$ cat src/rtl/mem_stage_pkg.sv
// Shared types and sizing helpers for the memory stage.
package mem_stage_pkg;

  typedef enum logic [1:0] {IDLE, XFER, DONE} mem_state_t;

  localparam int BEATS_DEFAULT = 4;
  localparam int BEAT_CNT_W_DEFAULT = $clog2(BEATS_DEFAULT);

  // A single-beat configuration still needs a 1-bit counter.
  function automatic int beat_cnt_w(input int beats);
    return (beats > 1) ? $clog2(beats) : 1;
  endfunction

endpackage

$ cat src/rtl/mem_access_unit_lane_pack.sv
// Lane select for store data and lane insert for load assembly.
module lane_pack #(
  parameter int DATA_W = 128,
  parameter int BUS_W  = 32,
  parameter int BW     = 2
) (
  input  logic [BW-1:0]     beat,
  input  logic [DATA_W-1:0] store_vec,
  input  logic [DATA_W-1:0] load_vec,
  input  logic [BUS_W-1:0]  rdata,
  output logic [BUS_W-1:0]  wdata,
  output logic [DATA_W-1:0] load_next
);

  localparam int BEATS = DATA_W / BUS_W;

  logic [BUS_W-1:0] lanes [BEATS];

  generate
    for (genvar gi = 0; gi < BEATS; gi++) begin : g_lane
      assign lanes[gi] = store_vec[gi*BUS_W +: BUS_W];
      assign load_next[gi*BUS_W +: BUS_W] =
        (beat == BW'(gi)) ? rdata : load_vec[gi*BUS_W +: BUS_W];
    end
  endgenerate

  assign wdata = lanes[beat];

endmodule

$ cat src/rtl/mem_access_unit.sv
// Memory stage: full-rate passthrough of ALU results, and multi-beat
// vector loads/stores over a narrow req/ack bus with upstream stall.
module mem_access_unit
  import mem_stage_pkg::*;
#(
  parameter int DATA_W = 128,
  parameter int BUS_W  = 32,
  parameter int ADDR_W = 16
) (
  input  logic              clk,
  input  logic              rst,
  input  logic              ex_valid,
  input  logic [DATA_W-1:0] ex_alu_out,
  input  logic [DATA_W-1:0] ex_store_data,
  input  logic              ex_mem_read,
  input  logic              ex_mem_write,
  output logic              ex_ready,
  output logic              stall,
  output logic              mem_req,
  output logic              mem_we,
  output logic [ADDR_W-1:0] mem_addr,
  output logic [BUS_W-1:0]  mem_wdata,
  input  logic              mem_ack,
  input  logic [BUS_W-1:0]  mem_rdata,
  output logic              wb_valid,
  output logic              wb_wen,
  output logic [DATA_W-1:0] wb_data
);

  localparam int BEATS = DATA_W / BUS_W;
  localparam int BW    = beat_cnt_w(BEATS);
  localparam logic [BW-1:0] LAST_BEAT = BW'(BEATS - 1);

  mem_state_t        state_reg;
  logic [BW-1:0]     beat_reg;
  logic [ADDR_W-1:0] base_reg;
  logic [DATA_W-1:0] store_reg;
  logic [DATA_W-1:0] load_reg;
  logic              is_store_reg;
  logic              mem_req_reg;
  logic              mem_we_reg;
  logic              wb_valid_reg;
  logic              wb_wen_reg;
  logic [DATA_W-1:0] wb_data_reg;
  logic [DATA_W-1:0] load_next;

  lane_pack #(
    .DATA_W (DATA_W),
    .BUS_W  (BUS_W),
    .BW     (BW)
  ) u_lane_pack (
    .beat      (beat_reg),
    .store_vec (store_reg),
    .load_vec  (load_reg),
    .rdata     (mem_rdata),
    .wdata     (mem_wdata),
    .load_next (load_next)
  );

  always_ff @(posedge clk or posedge rst) begin
    if (rst) begin
      state_reg    <= IDLE;
      beat_reg     <= '0;
      base_reg     <= '0;
      store_reg    <= '0;
      load_reg     <= '0;
      is_store_reg <= 1'b0;
      mem_req_reg  <= 1'b0;
      mem_we_reg   <= 1'b0;
      wb_valid_reg <= 1'b0;
      wb_wen_reg   <= 1'b0;
      wb_data_reg  <= '0;
    end else begin
      wb_valid_reg <= 1'b0;
      case (state_reg)
        IDLE: begin
          if (ex_valid) begin
            if (ex_mem_read || ex_mem_write) begin
              // A store wins when both read and write are flagged.
              base_reg     <= ex_alu_out[ADDR_W-1:0];
              store_reg    <= ex_store_data;
              load_reg     <= '0;
              is_store_reg <= ex_mem_write;
              beat_reg     <= '0;
              mem_req_reg  <= 1'b1;
              mem_we_reg   <= ex_mem_write;
              state_reg    <= XFER;
            end else begin
              wb_data_reg  <= ex_alu_out;
              wb_wen_reg   <= 1'b1;
              wb_valid_reg <= 1'b1;
            end
          end
        end
        XFER: begin
          if (mem_req_reg && mem_ack) begin
            if (!is_store_reg) begin
              load_reg <= load_next;
            end
            if (beat_reg == LAST_BEAT) begin
              mem_req_reg  <= 1'b0;
              mem_we_reg   <= 1'b0;
              wb_valid_reg <= 1'b1;
              wb_wen_reg   <= ~is_store_reg;
              wb_data_reg  <= is_store_reg ? '0 : load_next;
              state_reg    <= DONE;
            end else begin
              beat_reg <= beat_reg + 1'b1;
            end
          end
        end
        DONE: begin
          beat_reg  <= '0;
          state_reg <= IDLE;
        end
        default: state_reg <= IDLE;
      endcase
    end
  end

  // Bus address wraps modulo 2^ADDR_W.
  assign mem_addr = base_reg + ADDR_W'(beat_reg);
  assign mem_req  = mem_req_reg;
  assign mem_we   = mem_we_reg;
  assign stall    = (state_reg != IDLE);
  assign ex_ready = ~stall;
  assign wb_valid = wb_valid_reg;
  assign wb_wen   = wb_wen_reg;
  assign wb_data  = wb_data_reg;

endmodule

$ cat config.mk
export PLATFORM = ihp-sg13g2
export DESIGN_NAME = mem_access_unit
export DESIGN_NICKNAME = d
export VERILOG_FILES = /design/src/rtl/mem_stage_pkg.sv /design/src/rtl/mem_access_unit_lane_pack.sv /design/src/rtl/mem_access_unit.sv
export SDC_FILE = /design/constraint.sdc
export NUM_CORES = 1
export LEC_CHECK = 0
export BUFFER_PORTS_ARGS = -buffer_cell sg13g2_buf_2
export CAP_MARGIN = 20
export CORE_ASPECT_RATIO = 2
export CORE_MARGIN = 20
export CORE_UTILIZATION = 40
export CTS_BUF_LIST = sg13g2_buf_8
export DETAILED_ROUTE_END_ITERATION = 16
export PLACE_DENSITY = 0.62
export REMOVE_ABC_BUFFERS = 1
export SYNTH_ARGS = -nofsm -noshare
export SYNTH_HDL_FRONTEND = slang
export SYNTH_HIERARCHICAL = 1
export SYNTH_SLANG_ARGS = --single-unit
$ cat constraint.sdc
create_clock -name clk -period 13.5 [get_ports clk]
set_input_delay 1.35 -clock clk [delete_from_list [all_inputs] [get_ports clk]]
set_output_delay 1.35 -clock clk [all_outputs]
set_load 0.01 [all_outputs]
== Word-level counts from Yosys, hierarchy flattened ==
Index checks and enable logic that the tools add are counted.

* Bits in registers: 409
* Input bits: 294
* Word-level logic and storage cells: 88
* Output and inout port bits: 182

* Multiplexer cells: 46
* Eq/ne operators: 12
* Bitwise gates (word level): 3
* Reductions and logical operators: 13
* Order comparisons: 1
* Add/subtract/negate cells: 2

{| class="wikitable"
|+ Operators with widths
! operator !! number
|-
| 2-to-1 mux 128 bit || 9
|-
| case mux 128 bit (2 select lines) || 2
|-
| 2-to-1 mux 32 bit || 6
|-
| binary-select mux 32 bit (select 2 bit) || 1
|-
| AND reduction 5 bit || 4
|-
| adder 16 x 2 -> 16 bit || 1
|-
| 2-to-1 mux 2 bit || 8
|-
| 2-to-1 mux 1 bit || 14
|-
| != test 2 bit, second input constant || 7
|-
| case mux 1 bit (2 select lines) || 4
|-
| == test 2 bit, second input constant || 3
|-
| case mux 2 bit (3 select lines) || 1
|-
| == test 2 x 1 -> 1 bit, second input constant || 2
|-
| zero test 2 bit || 2
|-
| case mux 2 bit (2 select lines) || 1
|-
| AND reduction 4 bit || 1
|-
| nonzero test 2 bit || 2
|-
| greater-or-equal comparator 3 bit, second input constant || 1
|-
| NOT 2 -> 3 bit || 1
|-
| AND reduction 3 bit || 1
|-
| nonzero test 3 bit || 1
|-
| adder 2 x 1 -> 2 bit, second input constant || 1
|-
| NOT 1 bit || 2
|-
| logical AND 1 bit || 1
|-
| logical OR 1 bit || 1
|}

== Logic depth before layout (Yosys ltp) ==
Gate-level depths: netlist of the first run.

* Depth in word-level cells: 6
* Gate-level depth with buffers: 9
* Depth with buffers taken out: 5

== Hierarchy ==
Netlist of the first run, hierarchy kept.

{| class="wikitable"
|+ Modules (own cells, without submodules)
! module !! cells an instance !! area each (µm²) !! sequential area each (µm²) !! times used
|-
| mem_access_unit || 1639 || 33295.9 || 20036.4 || 1
|-
| lane_pack || 186 || 4173.1 || 0.0 || 1
|}

== Least setup slack after synthesis of the first run ==
No wires, ideal clock.

* Path kind: reg-to-output
* From: register beat_reg[0]
* To: output mem_addr[11]
* Data arrival time: 1076 ps
* Required time: 12150 ps
* Buffers on the path: 1
* Stages on the path, launching flop included: 6
* Path slack: 11074 ps
* Path through: dfrbpq_1 buf_16 a22oi_1 nor4_2 nand4_1 xnor2_1

* Longest elaborated chain between the ends: 1

{| class="wikitable"
|+ RTL lines
! item !! line !! source
|-
| from (decl) || mem_access_unit.sv:35 || <nowiki>logic [BW-1:0] beat_reg;</nowiki>
|-
| from (signal assigned) || mem_access_unit.sv:108 || <nowiki>beat_reg <= beat_reg + 1'b1;</nowiki>
|-
| adder 16 x 2 -> 16 bit || mem_access_unit.sv:122 || <nowiki>assign mem_addr = base_reg + ADDR_W'(beat_reg);</nowiki>
|-
| to (decl) || mem_access_unit.sv:21 || <nowiki>output logic [ADDR_W-1:0] mem_addr,</nowiki>
|}

Every way passes these cells.

== Final worst setup path of the first run ==
* From: register beat_reg[0]
* To: output mem_wdata[12]

* Longest elaborated chain between the ends: 4

{| class="wikitable"
|+ RTL lines
! item !! line !! source
|-
| NOT 2 -> 3 bit (implied by the code) || mem_access_unit_lane_pack.sv:27 || <nowiki>assign wdata = lanes[beat];</nowiki>
|-
| binary-select mux 32 bit (select 2 bit) || mem_access_unit_lane_pack.sv:27 ||
|-
| 2-to-1 mux 32 bit (implied by the code) (2 in series) || mem_access_unit_lane_pack.sv:27 ||
|-
| to (decl) || mem_access_unit.sv:22 || <nowiki>output logic [BUS_W-1:0] mem_wdata,</nowiki>
|}

Every way passes these cells. The select of a mux whose other input is x is not followed.

==> results.sh, run 1 <==
export IMPL_setup_tns_ps=0
export IMPL_finalNonFillerCells=2471
export IMPL_die_area_mm2=0.121
export IMPL_cts_hold_buf=0
export IMPL_period_share=0.270
export IMPL_synthDistinctLibCells=30
export IMPL_p_sw_mw=1.34
export IMPL_power_internal_mw=3.67
export IMPL_placed_area_mm2=0.0414
export IMPL_die_h_um=473
export IMPL_ir_drop_v=0.00147
export IMPL_yosys_area_top_type="dfrbpq_1"
export IMPL_drive_above_1_share=0.222
export IMPL_p_leak_nw=3350
export IMPL_wl_metal3_um=38300
export IMPL_hpwl_um=70000
export IMPL_worstMarginPinSlew_ps=552
export IMPL_gp_congestion=0.621
export IMPL_drc=0
export IMPL_crit_chain="buf_1 -> buf_1 -> buf_1 -> mux4_1 -> buf_2"
export IMPL_register_area_mm2=0.0200
export IMPL_grt_ovfl_total=0
export IMPL_critPathBufInv=4
export IMPL_worst_setup_path_end_kind="primary output"
export IMPL_total_power_mw=5.01
export IMPL_slowest_delay_ps=450
export IMPL_antenna_left=0
export IMPL_grt_start_max_net_pins=9
export IMPL_track_usage=0.0910
export IMPL_cp_common_cell="buf_1"
export IMPL_synth_warning_count=4
export IMPL_coreArea_mm2=0.0923
export IMPL_clk_path_buf_depth=3
export IMPL_die_x_um=256
export IMPL_p_per_area_mw_per_mm2=117
export IMPL_final_hold_viol_count=0
export IMPL_drv_fanout=0
export IMPL_cts_sinks=409
export IMPL_drv_slew=0
export IMPL_mostFrequentLayoutCell="buf_2"
export IMPL_synth_seq_cells=409
export IMPL_worstPathArrival_ps=2290
export IMPL_dpl_worst_slack_ps=9520
export IMPL_netlist_area_mm2=0.0375
export IMPL_htreeDepth=3
export IMPL_num_rows=113
export IMPL_antenna_found_initial=0
export IMPL_dr_total_vias=15089
export IMPL_status="finished, final reports clean"
export IMPL_vias_per_cell=6.11
export IMPL_ys_seq_area_frac=0.535
export IMPL_worstPathRequired_ps=12150
export IMPL_insertion_delay_ps=330
export IMPL_skew_ps=12.9
export IMPL_synthTopCellsByArea="dfrbpq_1 (53%), mux2_1 (19%), o21ai_1 (6.3%)"
export IMPL_cts_tree="built"
export IMPL_pin_count=476
export IMPL_clk_pin_slew_ps=30
export IMPL_cap_viol_max_count=0
export IMPL_antennaDiodeCount=0
export IMPL_crit_family="buffers and inverters"
export IMPL_cts_buffers=61
export IMPL_swShare=0.268
export IMPL_synthToLayoutAreaGrowth_pct=14.8
export IMPL_power_frac_comb=0.350
export IMPL_final_cell_mix="buf_2 (475), dfrbpq_1 (409), mux2_1 (402)"
export IMPL_fillers=5297
export IMPL_synth_top_cell_area_share=0.535
export IMPL_grt_pass1_wl_um=125000
export IMPL_cts_root_buf="buf_8"
export IMPL_metal4_length_um=1490
export IMPL_dr_pass1_iters=4
export IMPL_design_area_mm2=0.0430
export IMPL_finish_net_count=2761
export IMPL_syn_inst=1825
export IMPL_postSynthAreaPerCell_um2=20.5
export IMPL_drt_metal2_wl_um=45900
export IMPL_postCtsSetupBuffers=0
export IMPL_setup_ws_ps=9860
export IMPL_post_drt_wl_per_cell_um=34.7
export IMPL_fin_crit_ps=3640
export IMPL_grt_pass1_vias=16228
export IMPL_crit_slowest_cell="buf_1"
export IMPL_fmax_mhz=275
export IMPL_post_place_cells=2404
export IMPL_finalSetupViolations=0
export IMPL_setup_worst_path_class="flip-flop to primary output"
export IMPL_initial_core_util=0.406
export IMPL_cp_start_kind="flip-flop"
export IMPL_cts_resized=0
export IMPL_rsz0062_at_grt="no"
export IMPL_first_iter_violations=677
export IMPL_clkPwrFrac=0.133
export IMPL_multiInputGateArea_mm2=0.0146
export IMPL_totalWireLength_um=85700
export IMPL_share_seq_of_total_power=0.517
export IMPL_slew_headroom=0.780
export IMPL_portBuffers=475
export IMPL_hold_path_class="flip-flop to flip-flop"
export IMPL_taps=0
export IMPL_worstPathMaxFanout=8
-- cell families after synthesis --
| logic type | Yosys count | share of synthesized area |
|---|---|---|
| mux | 434 | 0.227 |
| simple gates | 428 | 0.0918 |
| flops | 409 | 0.535 |
| buf+inv | 269 | 0.0745 |
| compound gates | 268 | 0.0652 |
| xor+xnor | 17 | 0.00659 |
-- synth_stat cells --
master	instances
xnor2_1	13
buf_4	8
nand2b_1	132
a21oi_1	2
dfrbpq_1	409
nand2_2	1
buf_8	37
nand3b_1	1
nor2_2	2
nand3_1	6
buf_1	34
and2_1	1
nor3_1	3
o21ai_1	261
nor3_2	1
a22oi_1	4
xor2_1	4
buf_16	9
nand2_1	268
or3_2	1
and4_1	1
mux4_1	32
mux2_1	402
a21o_1	1
buf_2	45
nor2b_2	1
nor4_2	1
nand4_1	4
nor2_1	5
inv_1	136
-- worst paths after layout --
kind / slack [ps] / end / cells after the start / start
min reg2reg: 300 / load_reg[42] / 2 / load_reg[42]
min in group asynchronous: 1330 / store_reg[86] / 2 / rst
min: 300 / load_reg[42] / 2 / load_reg[42]
max: 9860 / mem_wdata[12] / 5 / beat_reg[0]
max reg2reg: 10650 / wb_data[46] / 11 / state_reg[0]
max in group asynchronous: 10400 / load_reg[102] / 10 / rst
-- metrics by stage --
step           utilization  hold WS (ps)
2_1_floorplan            -           276
3_3_place_gp         0.449           286
3_5_place_dp         0.449           288
4_1_cts              0.466           300
5_1_grt              0.466           312
6_report             0.466           298
-- tightest hold or removal path, delay by kind of cell, from the launching register on --
kind / cells / cell delay (ps)
flops: 1 / 180
compound gates: 1 / 50
buf+inv: 1 / 30
-- final cells by class --
type	instances	area share
multi-input cells	1147	0.340
clock buffers	65	0.0357
repair buffers	712	0.140
clock inverters	2	0.000548
inverters	136	0.0172
flip-flops and latches	409	0.466
-- layer usage --
metal / track usage / vias to the layer above / share of wire
Metal1: - / 7790 / -
Metal3: 0.143 / 203 / 0.45
Metal2: 0.229 / 7096 / 0.54
Metal4: 0.000178 / 0 / 0.017
Metal5: 0 / - / 0
-- power groups by stage --
| stage | registers (mW) | clock network, mW | logic, mW |
|---|---|---|---|
| after global routing | 2.64 | 0.715 | 1.92 |
| after CTS | 2.60 | 0.673 | 1.78 |
| after global placement | 2.60 | 0 | 1.74 |
| after floorplan | 2.66 | 0 | 1.45 |
| after detailed placement | 2.62 | 0 | 1.77 |
| final | 2.59 | 0.667 | 1.75 |
Power figures use the tool's default switching activity.
==> run 2: changes to the inputs <==
--- a/config.mk
+++ b/config.mk
@@ -12,7 +12,7 @@
 export CORE_UTILIZATION = 40
 export CTS_BUF_LIST = sg13g2_buf_8
 export DETAILED_ROUTE_END_ITERATION = 16
-export PLACE_DENSITY = 0.62
+export PLACE_DENSITY = 0.65
 export REMOVE_ABC_BUFFERS = 1
 export SYNTH_ARGS = -nofsm -noshare
 export SYNTH_HDL_FRONTEND = slang
==> constraint.sdc (replaced) <==
create_clock -name clk -period 3.17 [get_ports clk]
set_input_delay 0.317 -clock clk [delete_from_list [all_inputs] [get_ports clk]]
set_output_delay 0.317 -clock clk [all_outputs]
set_load 0.01 [all_outputs]
==> run 2 against run 1 <==
Register-to-register slack got worse by 9700 ps. Utilization rose by 0.28 points. Largest cell class unchanged. First-iteration DRC count grew 2.8%. Design area increased by 0.61%. Sequential cell count unchanged. Non-clock buffer count increased by 16. Die area is the same. Final cell count is 0.65% higher. Sequential power rose to 4.2 times the previous value.
==> results.sh, run 2 (same netlist as run 1, synthesis figures left out) <==
export IMPL_status="finished, final reports clean"
export IMPL_clk_pin_slew_ps=30
export IMPL_startpoint="beat_reg[0]"
export IMPL_p_leak_nw=3330
export IMPL_cp_common_cell="buf_1"
export IMPL_setup_tns_ps=0
export IMPL_die_area_mm2=0.121
export IMPL_reg2regPathDepth=6
export IMPL_cp_start_kind="flip-flop"
export IMPL_antenna_found_initial=0
export IMPL_p_per_area_mw_per_mm2=496
export IMPL_drive_above_1_share=0.230
export IMPL_postCtsSetupBuffers=0
export IMPL_final_core_util=0.469
export IMPL_cts_sinks=409
export IMPL_critPathBufInv=4
export IMPL_grt_pass1_vias=16336
export IMPL_slowest_delay_ps=390
export IMPL_initial_core_util=0.406
export IMPL_final_cell_mix="buf_2 (489), dfrbpq_1 (409), mux2_1 (402)"
export IMPL_finalSetupViolations=0
export IMPL_crit_slowest_cell="buf_1"
export IMPL_placed_area_mm2=0.0417
export IMPL_grt_start_max_net_pins=9
export IMPL_rsz0062_at_grt="no"
export IMPL_worstPathRequired_ps=2850
export IMPL_totalWireLength_um=85400
export IMPL_hold_path_class="input pin to flip-flop"
export IMPL_cts_hold_buf=0
export IMPL_cts_buffers=61
export IMPL_track_usage=0.0910
export IMPL_synthToLayoutAreaGrowth_pct=15.5
export IMPL_worstPathArrival_ps=1960
export IMPL_ir_drop_v=0.00567
export IMPL_finish_net_count=2777
export IMPL_taps=0
export IMPL_dr_total_vias=15077
export IMPL_rr_startpoint="state_reg[1]"
export IMPL_coreArea_mm2=0.0923
export IMPL_setup_worst_path_class="flip-flop to primary output"
export IMPL_first_iter_violations=696
export IMPL_grt_pass1_wl_um=126000
export IMPL_crit_end="mem_wdata[9]"
export IMPL_finalNonFillerCells=2487
export IMPL_num_rows=113
export IMPL_cp_num_cells=5
export IMPL_pin_count=476
export IMPL_design_area_mm2=0.0433
export IMPL_skew_ps=11.9
export IMPL_drv_slew=0
export IMPL_post_place_cells=2420
export IMPL_insertion_delay_ps=330
export IMPL_grt_ovfl_total=0
export IMPL_slew_headroom=0.602
export IMPL_period_share=0.719
export IMPL_cap_viol_max_count=0
export IMPL_drc=0
export IMPL_worst_setup_path_end_kind="primary output"
export IMPL_cts_tree="built"
export IMPL_final_hold_viol_count=0
export IMPL_fin_crit_ps=2280
export IMPL_vias_per_cell=6.06
export IMPL_portBuffers=475
export IMPL_reg2reg_to="load_reg[95]"
export IMPL_worstPathMaxFanout=8
export IMPL_clk_path_buf_depth=3
export IMPL_cts_root_buf="buf_8"
export IMPL_dr_pass1_iters=4
export IMPL_worstMarginPinSlew_ps=998
export IMPL_cts_resized=0
export IMPL_die_h_um=473
export IMPL_crit_family="buffers and inverters"
export IMPL_crit_chain="buf_1 -> buf_1 -> buf_1 -> mux4_1 -> buf_2"
export IMPL_drv_fanout=0
export IMPL_mostFrequentLayoutCell="buf_2"
export IMPL_die_x_um=256
export IMPL_antenna_left=0
export IMPL_htreeDepth=3
export IMPL_antennaDiodeCount=0
export IMPL_fmax_mhz=439
export IMPL_gp_congestion=0.603
export IMPL_hpwl_um=69100
export IMPL_post_drt_wl_per_cell_um=34.3
export IMPL_r2r_slack_ps=930
==> run 2: per-stage QoR <==
stage / setup slack (ps) / hold WS (ps) / total power [mW]
global placement: 840 / 286 / 18.6
finish: 892 / 176 / 21.5
floorplan: -7720 / 276 / 17.2
CTS: 827 / 129 / 21.6
global route: 652 / 107 / 22.6
detailed placement: 790 / 289 / 18.8
==> run 2: worst register-to-register path: stages (launching register included) <==
cell,delay [ps]
dfrbpq_1,230
nor2_2,150
nand3b_1,310
a22oi_1,860
buf_8,270
buf_1,200
o21ai_1,100
==> run 2: power by group <==
part           internal, mW  switching (mW)
Sequential             10.2           0.843
Combinational          3.99            3.60
Clock                  1.51            1.31
Total                  15.7            5.75
==> run 2: routing by layer <==
metal / wire length, µm / track usage / up-vias / part of all wire
Metal1: - / - / 7829 / -
Metal2: 45400 / 0.227 / 7041 / 0.53
Metal3: 38500 / 0.145 / 207 / 0.45
Metal4: 1510 / 0.000961 / 0 / 0.018
Metal5: 0 / 0 / - / 0
==> run 2: worst min path at each step <==
stage / from / slack, ps / end / cells past startpoint
floorplan: load_reg[0] / 280 / load_reg[0] / 2
global placement: load_reg[23] / 290 / load_reg[23] / 2
detailed placement: load_reg[109] / 290 / load_reg[109] / 2
CTS: ex_store_data[36] / 130 / store_reg[36] / 2
global route: ex_store_data[36] / 110 / store_reg[36] / 2
finish: ex_store_data[75] / 180 / store_reg[75] / 2
==> run 2: final cells by class <==
cell class | count | area [µm²]
Sequential cell | 409 | 20000
Timing Repair Buffer | 728 | 6290
Clock inverter | 2 | 23.6
Fill cell | 5322 | 49000
Multi-Input combinational cell | 1147 | 14600
Clock buffer | 65 | 1530
Inverter | 136 | 740
==> run 3: changes to the inputs <==
--- a/config.mk
+++ b/config.mk
@@ -5,6 +5,7 @@
 export SDC_FILE = /design/constraint.sdc
 export NUM_CORES = 1
 export LEC_CHECK = 0
+export ABC_AREA = 1
 export BUFFER_PORTS_ARGS = -buffer_cell sg13g2_buf_2
 export CAP_MARGIN = 20
 export CORE_ASPECT_RATIO = 2
==> constraint.sdc (replaced) <==
create_clock -name clk -period 1.83 [get_ports clk]
set_input_delay 0.183 -clock clk [delete_from_list [all_inputs] [get_ports clk]]
set_output_delay 0.183 -clock clk [all_outputs]
set_load 0.01 [all_outputs]
==> run 3 against run 2 <==
Die area is 1.4% lower. Setup slack worse by 1200 ps. Non-clock buffer count is 242 higher. The flow now finishes with violations (negative setup slack). Synthesized area is 1.6% lower. First-iteration DRC count is 19% higher. Power is 85% higher. Wire length is 8.3% higher. Critical endpoint is now mem_addr[14]. Worst hold slack worse by 120 ps. Highest routed layer is now Metal5.
==> results.sh, run 3 <==
export IMPL_dr_total_vias=17287
export IMPL_vias_per_cell=6.00
export IMPL_antenna_left=0
export IMPL_grt_start_max_net_pins=9
export IMPL_drv_fanout=0
export IMPL_mostFrequentLayoutCell="buf_2"
export IMPL_postSynthAreaPerCell_um2=18.5
export IMPL_total_power_mw=39.7
export IMPL_synthFlopType="dfrbpq_1"
export IMPL_die_area_mm2=0.120
export IMPL_cap_viol_max_count=0
export IMPL_drv_slew=0
export IMPL_pin_count=476
export IMPL_fin_crit_ps=2140
export IMPL_syn_inst=1994
export IMPL_ys_seq_area_frac=0.543
export IMPL_worstPathMaxFanout=3
export IMPL_cts_buffers=61
export IMPL_worstMarginPinSlew_ps=335
export IMPL_fmax_mhz=468
export IMPL_dpl_worst_slack_ps=9.11
export IMPL_grt_pass1_vias=17394
export IMPL_setup_worst_path_class="flip-flop to primary output"
export IMPL_coreArea_mm2=0.0906
export IMPL_p_per_area_mw_per_mm2=862
export IMPL_period_share=1.17
export IMPL_hold_worst_slack_ps=54.7
export IMPL_die_x_um=255
export IMPL_antennaDiodeCount=0
export IMPL_worstPathRequired_ps=1650
export IMPL_synthToLayoutAreaGrowth_pct=24.7
export IMPL_track_usage=0.0969
export IMPL_num_rows=112
export IMPL_die_h_um=469
export IMPL_clk_pin_slew_ps=30
export IMPL_dr_pass1_iters=5
export IMPL_insertion_delay_ps=330
export IMPL_worst_setup_path_end_kind="primary output"
export IMPL_synth_top_cell_area_share=0.543
export IMPL_hold_path_class="input pin to flip-flop"
export IMPL_drc=0
export IMPL_worstPathArrival_ps=1950
export IMPL_grt_pass1_wl_um=133000
export IMPL_synthDistinctLibCells=25
export IMPL_drive_above_1_share=0.232
export IMPL_setup_ws_ps=-306
export IMPL_totalWireLength_um=92500
export IMPL_finish_net_count=3169
export IMPL_synth_seq_cells=409
export IMPL_p_leak_nw=3120
export IMPL_cts_tree="built"
export IMPL_fillers=5062
export IMPL_cp_start_kind="flip-flop"
export IMPL_synth_most_common_cell="dfrbpq_1"
export IMPL_initial_core_util=0.407
export IMPL_cts_sinks=409
export IMPL_skew_ps=10.8
export IMPL_synth_warning_count=4
export IMPL_netlist_area_mm2=0.0369
export IMPL_clk_path_buf_depth=3
export IMPL_gp_congestion=0.578
export IMPL_rsz0062_at_grt="yes"
export IMPL_hpwl_um=72800
export IMPL_status="finished with violations"
export IMPL_final_cell_mix="buf_2 (532), dfrbpq_1 (405), buf_1 (274)"
export IMPL_grt_ovfl_total=0
export IMPL_ir_drop_v=0.0186
export IMPL_synth_common_cells="dfrbpq_1 (409), mux2_1 (264), nand2_1 (257)"
export IMPL_yosys_area_top_type="dfrbpq_1"
export IMPL_slew_headroom=0.866
export IMPL_finalSetupViolations=7
export IMPL_taps=0
export IMPL_first_iter_violations=830
export IMPL_portBuffers=475
export IMPL_cts_root_buf="buf_8"
export IMPL_synthTopCellsByArea="dfrbpq_1 (54%), mux2_1 (13%), o21ai_1 (5.7%)"
export IMPL_final_hold_viol_count=0
export IMPL_antenna_found_initial=0
export IMPL_htreeDepth=3
export IMPL_violations="negative setup slack"
export IMPL_post_drt_wl_per_cell_um=32.1
==> run 3: cell count changes after synthesis, moves of 39 or more <==
cell      change
a21oi_1      +48
a22oi_1     +124
buf_1        +69
buf_2        -39
inv_1        -49
mux2_1      -138
nand2b_1    -132
nor2_1      +108
nor2b_1     +226
==> run 3: stage by stage <==
step	util	instances	cell area (µm²)	TNS (ps)
after detailed placement	0.466	2669	42200	0
after global placement	0.466	2669	42200	0
after global routing	0.507	2879	46000	-3690
final	0.507	2879	46000	-1530
after floorplan	-	1842	34800	-3879480
after CTS	0.487	2772	44200	-3360
==> run 3: cell families after synthesis <==
logic type | after synthesis | synth area share
DFF | 409 | 0.543
buffers and inverters | 241 | 0.0693
muxes | 264 | 0.130
AOI/OAI and AO/OA | 411 | 0.108
xor gates and xnor gates | 12 | 0.00472
and+or+nand+nor | 657 | 0.145
==> run 3: worst paths after layout <==
path	to	slack, ps	start	cells after the start
min in group asynchronous	wb_data[52]	380	rst	3
worst min register to register	wb_data[112]	290	wb_data[112]	2
worst max-delay path	mem_addr[14]	-310	beat_reg[0]	12
worst max register to register	load_reg[98]	180	state_reg[0]	9
worst min-delay path	base_reg[13]	50	ex_alu_out[13]	3
max in group asynchronous	wb_data[2]	880	rst	5
==> run 3: final cells by class <==
| type | count | area [µm²] | area share |
|---|---|---|---|
| clock buffer | 65 | 1530 | 0.0333 |
| clock inverter | 2 | 23.6 | 0.000513 |
| inverter | 89 | 495 | 0.0108 |
| multi-input combinational | 1344 | 14300 | 0.311 |
| sequential | 409 | 20000 | 0.436 |
| timing repair buffer | 970 | 9610 | 0.209 |
==> run 3: critical path: stages (launching register included) <==
cell and delay (ps):
dfrbpq_2 200, nand2_2 50, o21ai_1 140, nand4_1 200
buf_4 140, nor2_2 50, nand3_1 120, nor2_2 80
nand4_1 130, buf_4 120, nor3_2 130, xor2_1 160
buf_2 110
==> run 3: report_power, final <==
group          switching (mW)  internal [mW]
logic                    7.95           7.86
registers                1.33           17.6
clock network            2.29           2.62
total                    11.6           28.1
==> run 3: metal layers <==
metal / vias to the layer above / track usage / wire length [µm]
Metal1: 8868 / - / -
Metal2: 8085 / 0.243 / 49300
Metal3: 331 / 0.153 / 40800
Metal4: 3 / 0.000286 / 2400
Metal5: - / 0 / 13
==> run 3: timing repair <==
action / 4_1_cts / 5_1_grt
hold buffers: 12 / 107
setup buffers: 24 / 1
endpoints found under the hold margin: 12 / 107
setup endpoints to repair: 40 / 54
gates resized for setup: 7 / 18
pin swaps: 2 / 2
